==> config.mk <==
export PLATFORM = asap7
export DESIGN_NAME = trans_issue_scheduler
export DESIGN_NICKNAME = d
export VERILOG_FILES = /design/src/rtl/trans_issue_scheduler.sv
export SDC_FILE = /design/constraint.sdc
export NUM_CORES = 2
export LEC_CHECK = 0
export ABC_AREA = 1
export CORE_ASPECT_RATIO = 0.75
export CORE_MARGIN = 2.5
export CORE_UTILIZATION = 24
export CORNER = BC
export DETAILED_ROUTE_END_ITERATION = 10
export DONT_BUFFER_PORTS = 1
export GPL_TIMING_DRIVEN = 0
export PLACE_DENSITY = 0.37
export SLEW_MARGIN = 20
export SYNTH_ARGS = -nofsm -noshare
export SYNTH_HDL_FRONTEND = slang
export SYNTH_SLANG_ARGS = --single-unit
==> constraint.sdc <==
# times in ps, capacitances in fF
create_clock -name clk -period 340 [get_ports clk]
set_clock_uncertainty 15 [all_clocks]
set_input_delay 51 -clock clk [delete_from_list [all_inputs] [get_ports clk]]
set_output_delay 51 -clock clk [all_outputs]
set_load 1 [all_outputs]
==> src/rtl/trans_issue_scheduler.sv <==
`default_nettype none
// ============================================================================
//  Module   : trans_issue_scheduler
//  Brief    : FIFO-buffered, one-at-a-time issue scheduler in front of the
//             multi-cycle transaction validator, with statistics and timeout.
//  Revision : 1.0
// ============================================================================
module trans_issue_scheduler #(
    parameter int FIFO_DEPTH   = 16,
    parameter int CNT_W        = 32,
    parameter int DONE_TIMEOUT = 65535
) (
    input  logic               clk,
    input  logic               rst,
    input  logic [127:0]       data_i,
    input  logic               valid_i,
    output logic               ready_o,
    output logic [127:0]       val_data_o,
    output logic               val_valid_o,
    input  logic               val_accepted_i,
    input  logic               val_done_i,
    output logic               busy_o,
    output logic [CNT_W-1:0]   ok_cnt_o,
    output logic [CNT_W-1:0]   rej_cnt_o,
    output logic [CNT_W-1:0]   drop_cnt_o,
    output logic               overflow_o,
    output logic               timeout_o
);

    localparam int c_ADDR_W = (FIFO_DEPTH > 1) ? $clog2(FIFO_DEPTH) : 1;
    localparam int c_TMO_W  = ($clog2(DONE_TIMEOUT + 1) < 1) ? 1 : $clog2(DONE_TIMEOUT + 1);

    localparam logic [c_ADDR_W:0]   c_FULL     = (c_ADDR_W+1)'(FIFO_DEPTH);
    localparam logic [c_ADDR_W:0]   c_CNT_ONE  = (c_ADDR_W+1)'(1);
    localparam logic [c_ADDR_W-1:0] c_PTR_ONE  = c_ADDR_W'(1);
    localparam logic [c_TMO_W-1:0]  c_TMO_MAX  = c_TMO_W'(DONE_TIMEOUT);
    localparam logic [c_TMO_W-1:0]  c_TMO_ONE  = c_TMO_W'(1);
    localparam logic [CNT_W-1:0]    c_STAT_ONE = CNT_W'(1);

    localparam logic [1:0] c_ST_IDLE      = 2'd0;
    localparam logic [1:0] c_ST_ISSUE     = 2'd1;
    localparam logic [1:0] c_ST_WAIT_DONE = 2'd2;

    logic [127:0]        r_mem [FIFO_DEPTH];
    logic [c_ADDR_W-1:0] r_wr_ptr;
    logic [c_ADDR_W-1:0] r_rd_ptr;
    logic [c_ADDR_W:0]   r_count;
    logic [c_ADDR_W:0]   w_count_nxt;
    logic                r_ready;

    logic [1:0]          r_state;
    logic [1:0]          w_state_nxt;
    logic                r_acc;
    logic [c_TMO_W-1:0]  r_tmo;

    logic [127:0]        r_val_data;
    logic                r_val_valid;
    logic [CNT_W-1:0]    r_ok_cnt;
    logic [CNT_W-1:0]    r_rej_cnt;
    logic [CNT_W-1:0]    r_drop_cnt;
    logic                r_overflow;
    logic                r_timeout;

    logic w_push;
    logic w_drop;
    logic w_pop;
    logic w_tmo_hit;
    logic w_ok_inc;
    logic w_rej_inc;
    logic w_tmo_abort;

    assign w_push    = valid_i && r_ready;
    assign w_drop    = valid_i && !r_ready;
    assign w_tmo_hit = (r_tmo == c_TMO_MAX);

    always_comb begin
        w_count_nxt = r_count;
        case ({w_push, w_pop})
            2'b10:   w_count_nxt = r_count + c_CNT_ONE;
            2'b01:   w_count_nxt = r_count - c_CNT_ONE;
            default: w_count_nxt = r_count;
        endcase
    end

    // State register
    always_ff @(posedge clk) begin
        if (rst) begin
            r_state <= c_ST_IDLE;
        end else begin
            r_state <= w_state_nxt;
        end
    end

    // Next-state logic
    always_comb begin
        w_state_nxt = r_state;
        case (r_state)
            c_ST_IDLE:      if (r_count != '0) w_state_nxt = c_ST_ISSUE;
            c_ST_ISSUE:     w_state_nxt = c_ST_WAIT_DONE;
            c_ST_WAIT_DONE: if (val_done_i || w_tmo_hit) w_state_nxt = c_ST_IDLE;
            default:        w_state_nxt = c_ST_IDLE;
        endcase
    end

    // Output / action decode
    always_comb begin
        w_pop       = 1'b0;
        w_ok_inc    = 1'b0;
        w_rej_inc   = 1'b0;
        w_tmo_abort = 1'b0;
        case (r_state)
            c_ST_ISSUE: w_pop = 1'b1;
            c_ST_WAIT_DONE: begin
                if (val_done_i) begin
                    w_ok_inc  = r_acc || val_accepted_i;
                    w_rej_inc = !(r_acc || val_accepted_i);
                end else if (w_tmo_hit) begin
                    w_rej_inc   = 1'b1;
                    w_tmo_abort = 1'b1;
                end
            end
            default: ;
        endcase
    end

    always_ff @(posedge clk) begin
        if (w_push) begin
            r_mem[r_wr_ptr] <= data_i;
        end
    end

    always_ff @(posedge clk) begin
        if (rst) begin
            r_wr_ptr    <= '0;
            r_rd_ptr    <= '0;
            r_count     <= '0;
            r_ready     <= 1'b1;
            r_acc       <= 1'b0;
            r_tmo       <= '0;
            r_val_data  <= '0;
            r_val_valid <= 1'b0;
            r_ok_cnt    <= '0;
            r_rej_cnt   <= '0;
            r_drop_cnt  <= '0;
            r_overflow  <= 1'b0;
            r_timeout   <= 1'b0;
        end else begin
            r_count     <= w_count_nxt;
            r_ready     <= (w_count_nxt != c_FULL);
            r_val_valid <= w_pop;
            if (w_push) r_wr_ptr <= r_wr_ptr + c_PTR_ONE;
            if (w_pop) begin
                r_rd_ptr   <= r_rd_ptr + c_PTR_ONE;
                r_val_data <= r_mem[r_rd_ptr];
                r_acc      <= 1'b0;
                r_tmo      <= '0;
            end else if (r_state == c_ST_WAIT_DONE) begin
                if (val_accepted_i) r_acc <= 1'b1;
                if (!val_done_i && !w_tmo_hit) r_tmo <= r_tmo + c_TMO_ONE;
            end
            // Statistics saturate rather than wrap
            if (w_ok_inc && (r_ok_cnt != '1))     r_ok_cnt   <= r_ok_cnt + c_STAT_ONE;
            if (w_rej_inc && (r_rej_cnt != '1))   r_rej_cnt  <= r_rej_cnt + c_STAT_ONE;
            if (w_drop && (r_drop_cnt != '1))     r_drop_cnt <= r_drop_cnt + c_STAT_ONE;
            if (w_drop)                           r_overflow <= 1'b1;
            if (w_tmo_abort)                      r_timeout  <= 1'b1;
        end
    end

    assign ready_o     = r_ready;
    assign val_data_o  = r_val_data;
    assign val_valid_o = r_val_valid;
    assign busy_o      = (r_state != c_ST_IDLE) || (r_count != '0);
    assign ok_cnt_o    = r_ok_cnt;
    assign rej_cnt_o   = r_rej_cnt;
    assign drop_cnt_o  = r_drop_cnt;
    assign overflow_o  = r_overflow;
    assign timeout_o   = r_timeout;

endmodule
`default_nettype wire

==> asap7_excerpts/config.mk <==
# Some lines of asap7/config.mk
# A value set with ?= is a default, which the design's own settings replace.
export DONT_USE_CELLS          = *x1p*_ASAP7* *xp*_ASAP7*
export DONT_USE_CELLS          += SDF* ICG*
export MIN_ROUTING_LAYER       ?= M2
export MIN_CLK_ROUTING_LAYER   ?= M4
export MAX_ROUTING_LAYER       ?= M7
==> asap7_excerpts/tech.lef <==
# Some lines of asap7/lef/asap7_tech_1x_201209.lef
LAYER M1
  TYPE ROUTING ;
  DIRECTION VERTICAL ;
  PITCH 0.036 ;
  WIDTH 0.018 ;
END M1
LAYER M2
  TYPE ROUTING ;
  DIRECTION HORIZONTAL ;
  WIDTH 0.018 ;
  PITCH 0.045 0.036 ;
END M2
LAYER M3
  TYPE ROUTING ;
  DIRECTION VERTICAL ;
  PITCH 0.036 ;
  WIDTH 0.018 ;
END M3
LAYER M4
  TYPE ROUTING ;
  DIRECTION HORIZONTAL ;
  PITCH 0.048 ;
  WIDTH 0.024 ;
END M4
LAYER M5
  TYPE ROUTING ;
  DIRECTION VERTICAL ;
  PITCH 0.048 ;
  WIDTH 0.024 ;
END M5
LAYER M6
  TYPE ROUTING ;
  DIRECTION HORIZONTAL ;
  PITCH 0.064 ;
  WIDTH 0.032 ;
END M6
LAYER M7
  TYPE ROUTING ;
  DIRECTION VERTICAL ;
  PITCH 0.064 ;
  WIDTH 0.032 ;
  TYPE ROUTING ;
  DIRECTION VERTICAL ;
END M7
# Some lines of asap7/lef/asap7sc7p5t_28_R_1x_220121a.lef
SITE asap7sc7p5t
  CLASS CORE ;
  SIZE 0.054 BY 0.270 ;
END asap7sc7p5t
==> asap7_excerpts/setRC.tcl <==
# Some lines of asap7/setRC.tcl
# Resistance in kohm and capacitance in fF, per um of wire. Final timing uses extracted values instead.
set_layer_rc -layer M2 -resistance 4.62311E-02 -capacitance 1.84542E-01
set_layer_rc -layer M3 -resistance 3.63251E-02 -capacitance 1.53955E-01
set_layer_rc -layer M4 -resistance 2.03083E-02 -capacitance 1.89434E-01
set_layer_rc -layer M5 -resistance 1.93005E-02 -capacitance 1.71593E-01
set_layer_rc -layer M6 -resistance 1.18619E-02 -capacitance 1.76146E-01
set_layer_rc -layer M7 -resistance 1.25311E-02 -capacitance 1.47030E-01
set_wire_rc -signal -resistance 3.23151E-02 -capacitance 1.73323E-01
set_wire_rc -clock -resistance 5.13971E-02 -capacitance 1.44549E-01
==> asap7_excerpts/cells.lib <==
/* An excerpt, not the whole library; the values are those that the flow read. Cells: for some kinds
   of gate, the type with the most total area after synthesis. Some cells of the worst setup path
   after layout are included. Delay tables are given for some arcs of that path, cut to the rows and
   columns near its slews and loads. All files have the units and conditions of the first.
   Everything else is left out. */
/* asap7/lib/NLDM/asap7sc7p5t_AO_RVT_FF_nldm_211120.lib.gz */
library (asap7sc7p5t_AO_RVT_FF_nldm_211120) {
  delay_model : table_lookup;
  capacitive_load_unit (1,ff);
  leakage_power_unit : "1pW";
  time_unit : "1ps";
  voltage_unit : "1V";
  nom_temperature : 0;
  nom_voltage : 0.77;
  operating_conditions (PVT_0P77V_0C) {
    process : 1;
    temperature : 0;
    voltage : 0.77;
  }
  cell (AO21x1_ASAP7_75t_R) {
    area : 0.08748;
    leakage_power () {
      value : 82.0151;
    }
    pin (Y) {
      direction : output;
      function : "(A1 * A2) + (B)";
    }
    pin (A1) {
      direction : input;
      capacitance : 0.620008;
    }
    pin (A2) {
      direction : input;
      capacitance : 0.634173;
    }
    pin (B) {
      direction : input;
      capacitance : 0.634463;
    }
  }
}
/* asap7/lib/NLDM/asap7sc7p5t_INVBUF_RVT_FF_nldm_220122.lib.gz */
library (asap7sc7p5t_INVBUF_RVT_FF_nldm_211120) {
  lu_table_template (delay_template_7x7_x1) {
    variable_1 : input_net_transition;
    variable_2 : total_output_net_capacitance;
  }
  cell (BUFx3_ASAP7_75t_R) {
    area : 0.08748;
    pin (Y) {
      direction : output;
      function : "A";
      timing () {
        related_pin : "A";
        timing_sense : positive_unate;
        timing_type : combinational;
        cell_fall (delay_template_7x7_x1) {
          index_1 ("80, 160, 320");
          index_2 ("11.52, 23.04");
          values ( \
            "37.8172, 47.0131", \
            "47.4446, 56.6964", \
            "61.3955, 71.0156" \
          );
        }
      }
    }
    pin (A) {
      direction : input;
      capacitance : 0.693513;
    }
  }
}
/* asap7/lib/NLDM/asap7sc7p5t_OA_RVT_FF_nldm_211120.lib.gz */
library (asap7sc7p5t_OA_RVT_FF_nldm_211120) {
  cell (OA21x2_ASAP7_75t_R) {
    area : 0.10206;
    leakage_power () {
      value : 118.393;
    }
    pin (Y) {
      direction : output;
      function : "(A1 * B) + (A2 * B)";
    }
    pin (A1) {
      direction : input;
      capacitance : 0.618357;
    }
    pin (A2) {
      direction : input;
      capacitance : 0.64849;
    }
    pin (B) {
      direction : input;
      capacitance : 0.636321;
    }
  }
}
/* asap7/lib/NLDM/asap7sc7p5t_SIMPLE_RVT_FF_nldm_211120.lib.gz */
library (asap7sc7p5t_SIMPLE_RVT_FF_nldm_250407) {
  lu_table_template (delay_template_7x7) {
    variable_1 : input_net_transition;
    variable_2 : total_output_net_capacitance;
  }
  cell (AND2x4_ASAP7_75t_R) {
    area : 0.1458;
    pin (Y) {
      direction : output;
      function : "(A * B)";
      timing () {
        related_pin : "A";
        timing_sense : positive_unate;
        timing_type : combinational;
        cell_rise (delay_template_7x7) {
          index_1 ("20, 40, 80");
          index_2 ("5.76, 11.52, 23.04");
          values ( \
            "19.3491, 23.6948, 31.6259", \
            "21.8257, 26.2379, 34.2473", \
            "25.1424, 29.6168, 37.6645" \
          );
        }
      }
    }
    pin (A) {
      direction : input;
      capacitance : 1.12829;
    }
    pin (B) {
      direction : input;
      capacitance : 1.0873;
    }
  }
  cell (NAND2x2_ASAP7_75t_R) {
    area : 0.1458;
    pin (Y) {
      direction : output;
      function : "(!A) + (!B)";
      timing () {
        related_pin : "B";
        timing_sense : negative_unate;
        timing_type : combinational;
        cell_fall (delay_template_7x7) {
          index_1 ("5, 10, 20, 40");
          index_2 ("5.76, 11.52");
          values ( \
            "9.7204, 15.5943", \
            "11.2237, 17.1119", \
            "13.9841, 20.1783", \
            "17.5801, 25.558" \
          );
        }
      }
    }
    pin (A) {
      direction : input;
      capacitance : 2.09909;
    }
    pin (B) {
      direction : input;
      capacitance : 2.22176;
    }
  }
  cell (NOR2x1_ASAP7_75t_R) {
    area : 0.08748;
    cell_leakage_power : 45.8729;
    leakage_power () {
      value : 45.8729;
    }
    pin (Y) {
      direction : output;
      function : "(!A * !B)";
    }
    pin (A) {
      direction : input;
      capacitance : 1.08944;
    }
    pin (B) {
      direction : input;
      capacitance : 1.10419;
    }
  }
}
/* asap7/lib/NLDM/asap7sc7p5t_SEQ_RVT_FF_nldm_220123.lib */
library (asap7sc7p5t_SEQ_RVT_FF_nldm_220123) {
  lu_table_template (delay_template_7x7) {
    variable_1 : input_net_transition;
    variable_2 : total_output_net_capacitance;
  }
  cell (DFFHQNx1_ASAP7_75t_R) {
    area : 0.2916;
    leakage_power () {
      value : 150.698;
    }
    pin (QN) {
      direction : output;
      function : "IQN";
      timing () {
        related_pin : "CLK";
        timing_sense : non_unate;
        timing_type : rising_edge;
        cell_fall (delay_template_7x7) {
          index_1 ("10, 20, 40");
          index_2 ("1.44, 2.88");
          values ( \
            "37.3171, 43.095", \
            "40.0331, 45.8049", \
            "43.9543, 49.7248" \
          );
        }
      }
    }
    pin (CLK) {
      direction : input;
      capacitance : 0.52201;
    }
    pin (D) {
      direction : input;
      capacitance : 0.62135;
    }
    ff (IQN,IQNN) {
      clocked_on : "CLK";
      next_state : "!D";
    }
  }
}
The excerpt's cells in the synthesized netlist
{ "synth_cells_by_type": {"columns": ["lib_cell", "n", "area_um2"], "rows": [
  ["DFFHQNx1", 2308, 673.013],
  ["AO21x1", 1922, 168.137],
  ["NOR2x1", 1671, 146.179],
  ["OA21x2", 1005, 102.570],
  ["BUFx3", 229, 20.033],
  ["NAND2x2", 14, 2.041],
  ["AND2x4", 2, 0.292],
  ["types not in the excerpt (32)", 5082, 426.669],
  ["total", 12233, 1538.934]
]} }

Worst setup path after layout, arc by arc
With extracted wires. A load is pins plus wire; the timer also models wire resistance, so a delay can differ from the table's value at that load.
{ "layout_path_start": {"kind": "flip-flop to flip-flop", "launch_clk_at_ps": 114.6} }
{ "layout_arcs": {"columns": ["lib_cell", "arc", "edge_in_out", "input_wire_delay_ps", "input_transition_ps", "fanout", "load_fF", "arc_delay_ps"], "rows": [
  ["DFFHQNx1", "CLK->QN", "rise->fall", 0.0, 14.2, 2, 2.09, 41.0],
  ["INVx2", "A->Y", "fall->rise", 0.2, 21.2, 2, 4.21, 13.5],
  ["NAND2x2", "B->Y", "rise->fall", 0.3, 18.0, 5, 10.74, 15.8],
  ["NOR2x2", "B->Y", "fall->rise", 7.2, 38.3, 5, 4.82, 18.7],
  ["AND2x4", "A->Y", "rise->rise", 0.5, 25.7, 5, 6.64, 20.4],
  ["NAND2x1", "B->Y", "rise->fall", 0.8, 14.8, 4, 2.78, 12.0],
  ["BUFx2", "A->Y", "fall->fall", 0.2, 17.5, 19, 38.63, 36.4],
  ["BUFx3", "A->Y", "fall->fall", 67.5, 225.6, 10, 15.80, 53.3],
  ["NAND2x1", "B->Y", "fall->rise", 5.2, 40.3, 1, 0.74, 13.4],
  ["OA21x2", "B->Y", "rise->rise", 0.1, 14.6, 1, 0.70, 16.6],
  ["BUFx2", "A->Y", "rise->rise", 0.1, 7.4, 1, 0.73, 12.4]
]} }
{ "layout_capture": {"t_arrival_ps": 450.0, "required_ps": 428.7, "slack_ps": -21.3} }

==> flow_summary_export.csv <==
group,metric,value,unit
place,pre_cts_ws,-59.9,ps
place,portBuffers,0,
final_layout,num-fill-cells,29600,
sta,setup_ws,-21.3,ps
clock_network,clkSlewWorstSetupHoldPaths,14,ps
pwr,vdd_drop_max,6440,µV
setup_path,arrival,450,ps
clock_network,clk_latency,119,ps
sta,rsz0062_at_grt,"no",
die,io_pins,362,
final_layout,layout_commonest_cell,"DFFHQNx1",
clock_network,cts_tree,"built",
flow_run,cap_violations,0,
die,fp.dieH,74.3,µm
place,hpwl,50900,µm
yosys,avgSynthCellArea,0.126,µm²
sta,max_freq,2.77,GHz
setup_path,worst_path_largest_cell_delay,53,ps
yosys,synth_top_area_share,43.7,%
final_layout,syn_to_final_growth,12.5,%
die,die-area,7250,µm²
global_route,grt_pass1_wl,92100,µm
yosys,synth_warnings,1,
clock_network,htree_levels,4,
yosys,async_flop_share,0,%
sta,setup_viol,32,
die,core,6390,µm²
place,placed_area,1570,µm²
sta,min_period_over_period,106,%
setup_path,worstReg2RegEnd,"r_mem[3][7]",
sta,slew_viol_final,0,
drt,post-route-drc-count,0,
die,std_cell_rows,256,
setup_path,reg2reg_setup_slack,-21,ps
setup_path,reg2reg_from,"ready_o",
yosys,syn-num-nets,12400,
clock_network,root_buffer,"BUFx24",
pwr,power_density,18700,nW/µm²
sta,hold_viol_final,0,
drt,totalWireLength,73500,µm
sta,worst_slew_pin_slew,245,ps
yosys,synth_cells,12200,
final_layout,final_area,1730,µm²
final_layout,nNetsFinal,13700,
global_route,grt_use_total,11.6,%
setup_path,path_cells,"INVx2, NAND2x2, NOR2x2, AND2x4, NAND2x1, BUFx2, BUFx3, NAND2x1, OA21x2, BUFx2",
outcome,violations,"negative setup slack",
die,start_util,24.1,%
place,globalplace.congestion,0.601,
hold_path,hold_path_class,"flip-flop to flip-flop",
global_route,grt_pass1_vias,98100,
yosys,synthDistinctLibCells,39,
sta,timing.final.crit_period,361,ps
drt,routedWlPerCell,5.05,µm
outcome,status,"complete, but fails checks",
drt,vias,125000,
drt,ant_nets,0,
pwr,p_leak,1130,nW
setup_path,path_max_fanout,19,
yosys,syn_area,1540,µm²
place,dp_cells,13100,
final_layout,layout_common_cells,"2308 x DFFHQNx1, 1922 x AO21x1, 1896 x BUFx2, 1722 x INVx1, 1669 x NOR2x1",
final_layout,diodes,0,
yosys,synth_top_area_cell,"DFFHQNx1",
hold_path,hp-start,"r_tmo[11]",
clock_network,clock-sinks,2308,
drt,vias_per_cell,8.60,
clock_network,cts_buffers,138,
hold_path,min_delay_worst_endpoint,"r_tmo[11]",
yosys,ys_ff_latch,2308,
setup_path,required,429,ps
sta,maxSlewHeadroom,23.4,%
final_layout,drive_above_1_share,26.9,%
die,die_w,97.5,µm
yosys,ys_seq_area_share,43.7,%
yosys,synthTopCellsByArea,"DFFHQNx1 44%, AO21x1 11%, NOR2x1 9.5%",
setup_path,end_kind,"flip-flop",
clock_network,cts.path.max_buffers,4,
setup_path,crit_type,"flip-flop to flip-flop",
drt,drt_iter0_markers,2651,
hold_path,whs_path_depth,1,
yosys,synthFlopType,"DFFHQNx1",
setup_path,start_kind,"flip-flop",
setup_path,cp_slowest_cell,"BUFx3",
final_layout,final_cells,14600,
drt,dr.pass1.iters,7,
global_route,grt_max_degree,25,
setup_path,reg2regPathDepth,10,
sta,timing.hold.ws,21.7,ps
global_route,grt_overflow,0,
==> worst max-delay path: cells and delay by family, from the launching register on <==
kind / cells / cell delay, ps
buffers and inverters: 4 / 116
AND/OR/NAND/NOR: 5 / 80
AO/OA/AOI/OAI: 1 / 17
flip-flops: 1 / 41
==> worst max-delay path by stage <==
stage,from,endpoint,slack [ps],cells past startpoint
final,ready_o,r_mem[3][7],-21,10
after CTS,r_rd_ptr[0],val_data_o[4],8,9
after floorplan,r_state[1],ready_o,62,11
after detailed placement,r_state[1],val_data_o[99],-60,7
after global placement,r_state[1],val_data_o[101],-60,7
after global routing,r_state[1],val_data_o[112],0.09,7
==> cells in the mapped netlist, types with 2 or more instances <==
library cell	count
DFFHQNx1	2308
AO21x1	1922
INVx1	1722
NOR2x1	1671
OA21x2	1005
NAND2x1	977
BUFx2	692
AO221x1	440
OAI21x1	436
AOI21x1	306
BUFx3	229
OA22x2	131
AND3x1	76
AOI22x1	52
AND2x2	40
NOR2x2	27
BUFx6f	25
XOR2x2	20
NAND3x1	18
NOR3x1	17
BUFx4	16
OR4x1	16
BUFx4f	14
NAND2x2	14
AO22x1	9
INVx2	8
OAI22x1	8
AND4x1	7
OR2x2	6
BUFx5	5
AOI211x1	3
OA211x2	3
AND2x4	2
FAx1	2
OR5x1	2
==> state kept, by name (all words and copies together), names as in the netlist <==
| name | cells |
|---|---|
| drop_cnt_o | 32 |
| ok_cnt_o | 32 |
| overflow_o | 1 |
| r_acc | 1 |
| r_count | 5 |
| r_mem | 2048 |
| r_rd_ptr | 4 |
| r_state | 2 |
| r_tmo | 16 |
| r_wr_ptr | 4 |
| ready_o | 1 |
| rej_cnt_o | 32 |
| timeout_o | 1 |
| val_data_o | 128 |
| val_valid_o | 1 |
==> per-stage QoR <==
| step | utilization, % | TNS, ps | total power, mW |
|---|---|---|---|
| 6_report | 27.1 | -299 | 32.4 |
| 5_1_grt | 27.1 | 0 | 33.1 |
| 4_1_cts | 27.1 | 0 | 32.4 |
| 3_5_place_dp | 24.5 | -2872 | 21.6 |
| 3_3_place_gp | 24.5 | -2858 | 21.6 |
| 2_1_floorplan | - | 0 | 19.7 |
==> kinds of logic after synthesis <==
| group | Yosys count | synth area share (%) |
|---|---|---|
| AO/OA/AOI/OAI | 4316 | 29.3 |
| XOR/XNOR | 20 | 0.208 |
| adder cells (fa/ha/maj) | 2 | 0.0265 |
| buffers and inverters | 2711 | 9.99 |
| flip-flops | 2308 | 43.7 |
| AND/OR/NAND/NOR | 2876 | 16.7 |
==> area by class of cell <==
cell class / instances / area (µm²) / share of cell area (%)
Multi-Input combinational cell: 7214 / 712 / 41.2
Sequential cell: 2308 / 673 / 38.9
Timing Repair Buffer: 1202 / 87.7 / 5.07
Buffer: 979 / 78.3 / 4.52
Inverter: 1730 / 75.8 / 4.38
Clock buffer: 213 / 73.9 / 4.27
Tap cell: 899 / 26.2 / 1.51
Clock inverter: 29 / 3.76 / 0.217
==> what timing repair did <==
action,4_1_cts,5_1_grt
hold buffers,1197,0
setup endpoints to repair,70,12
gates resized for setup,12,10
cloned,0,1
endpoints found under the hold margin,2205,0
setup buffers,0,4
pin swaps,0,1
==> power breakdown <==
| part | internal, mW | switching, mW | total [mW] |
|---|---|---|---|
| Clock | 6.51 | 4.21 | 10.7 |
| Combinational | 3.63 | 4.82 | 8.46 |
| Sequential | 12.6 | 0.624 | 13.2 |
| Total | 22.7 | 9.66 | 32.4 |
==> routing by layer <==
layer  track usage, %  part of all wire [%]  wire length (µm)
M4               4.06                   9.2              6730
M3               21.0                    43             31500
M5               1.47                   2.0              1490
M7                  0                0.0027                 2
M6                  0                     0                 0
M2               30.1                    46             33800
No activity file was read; power rests on OpenSTA's default activity.
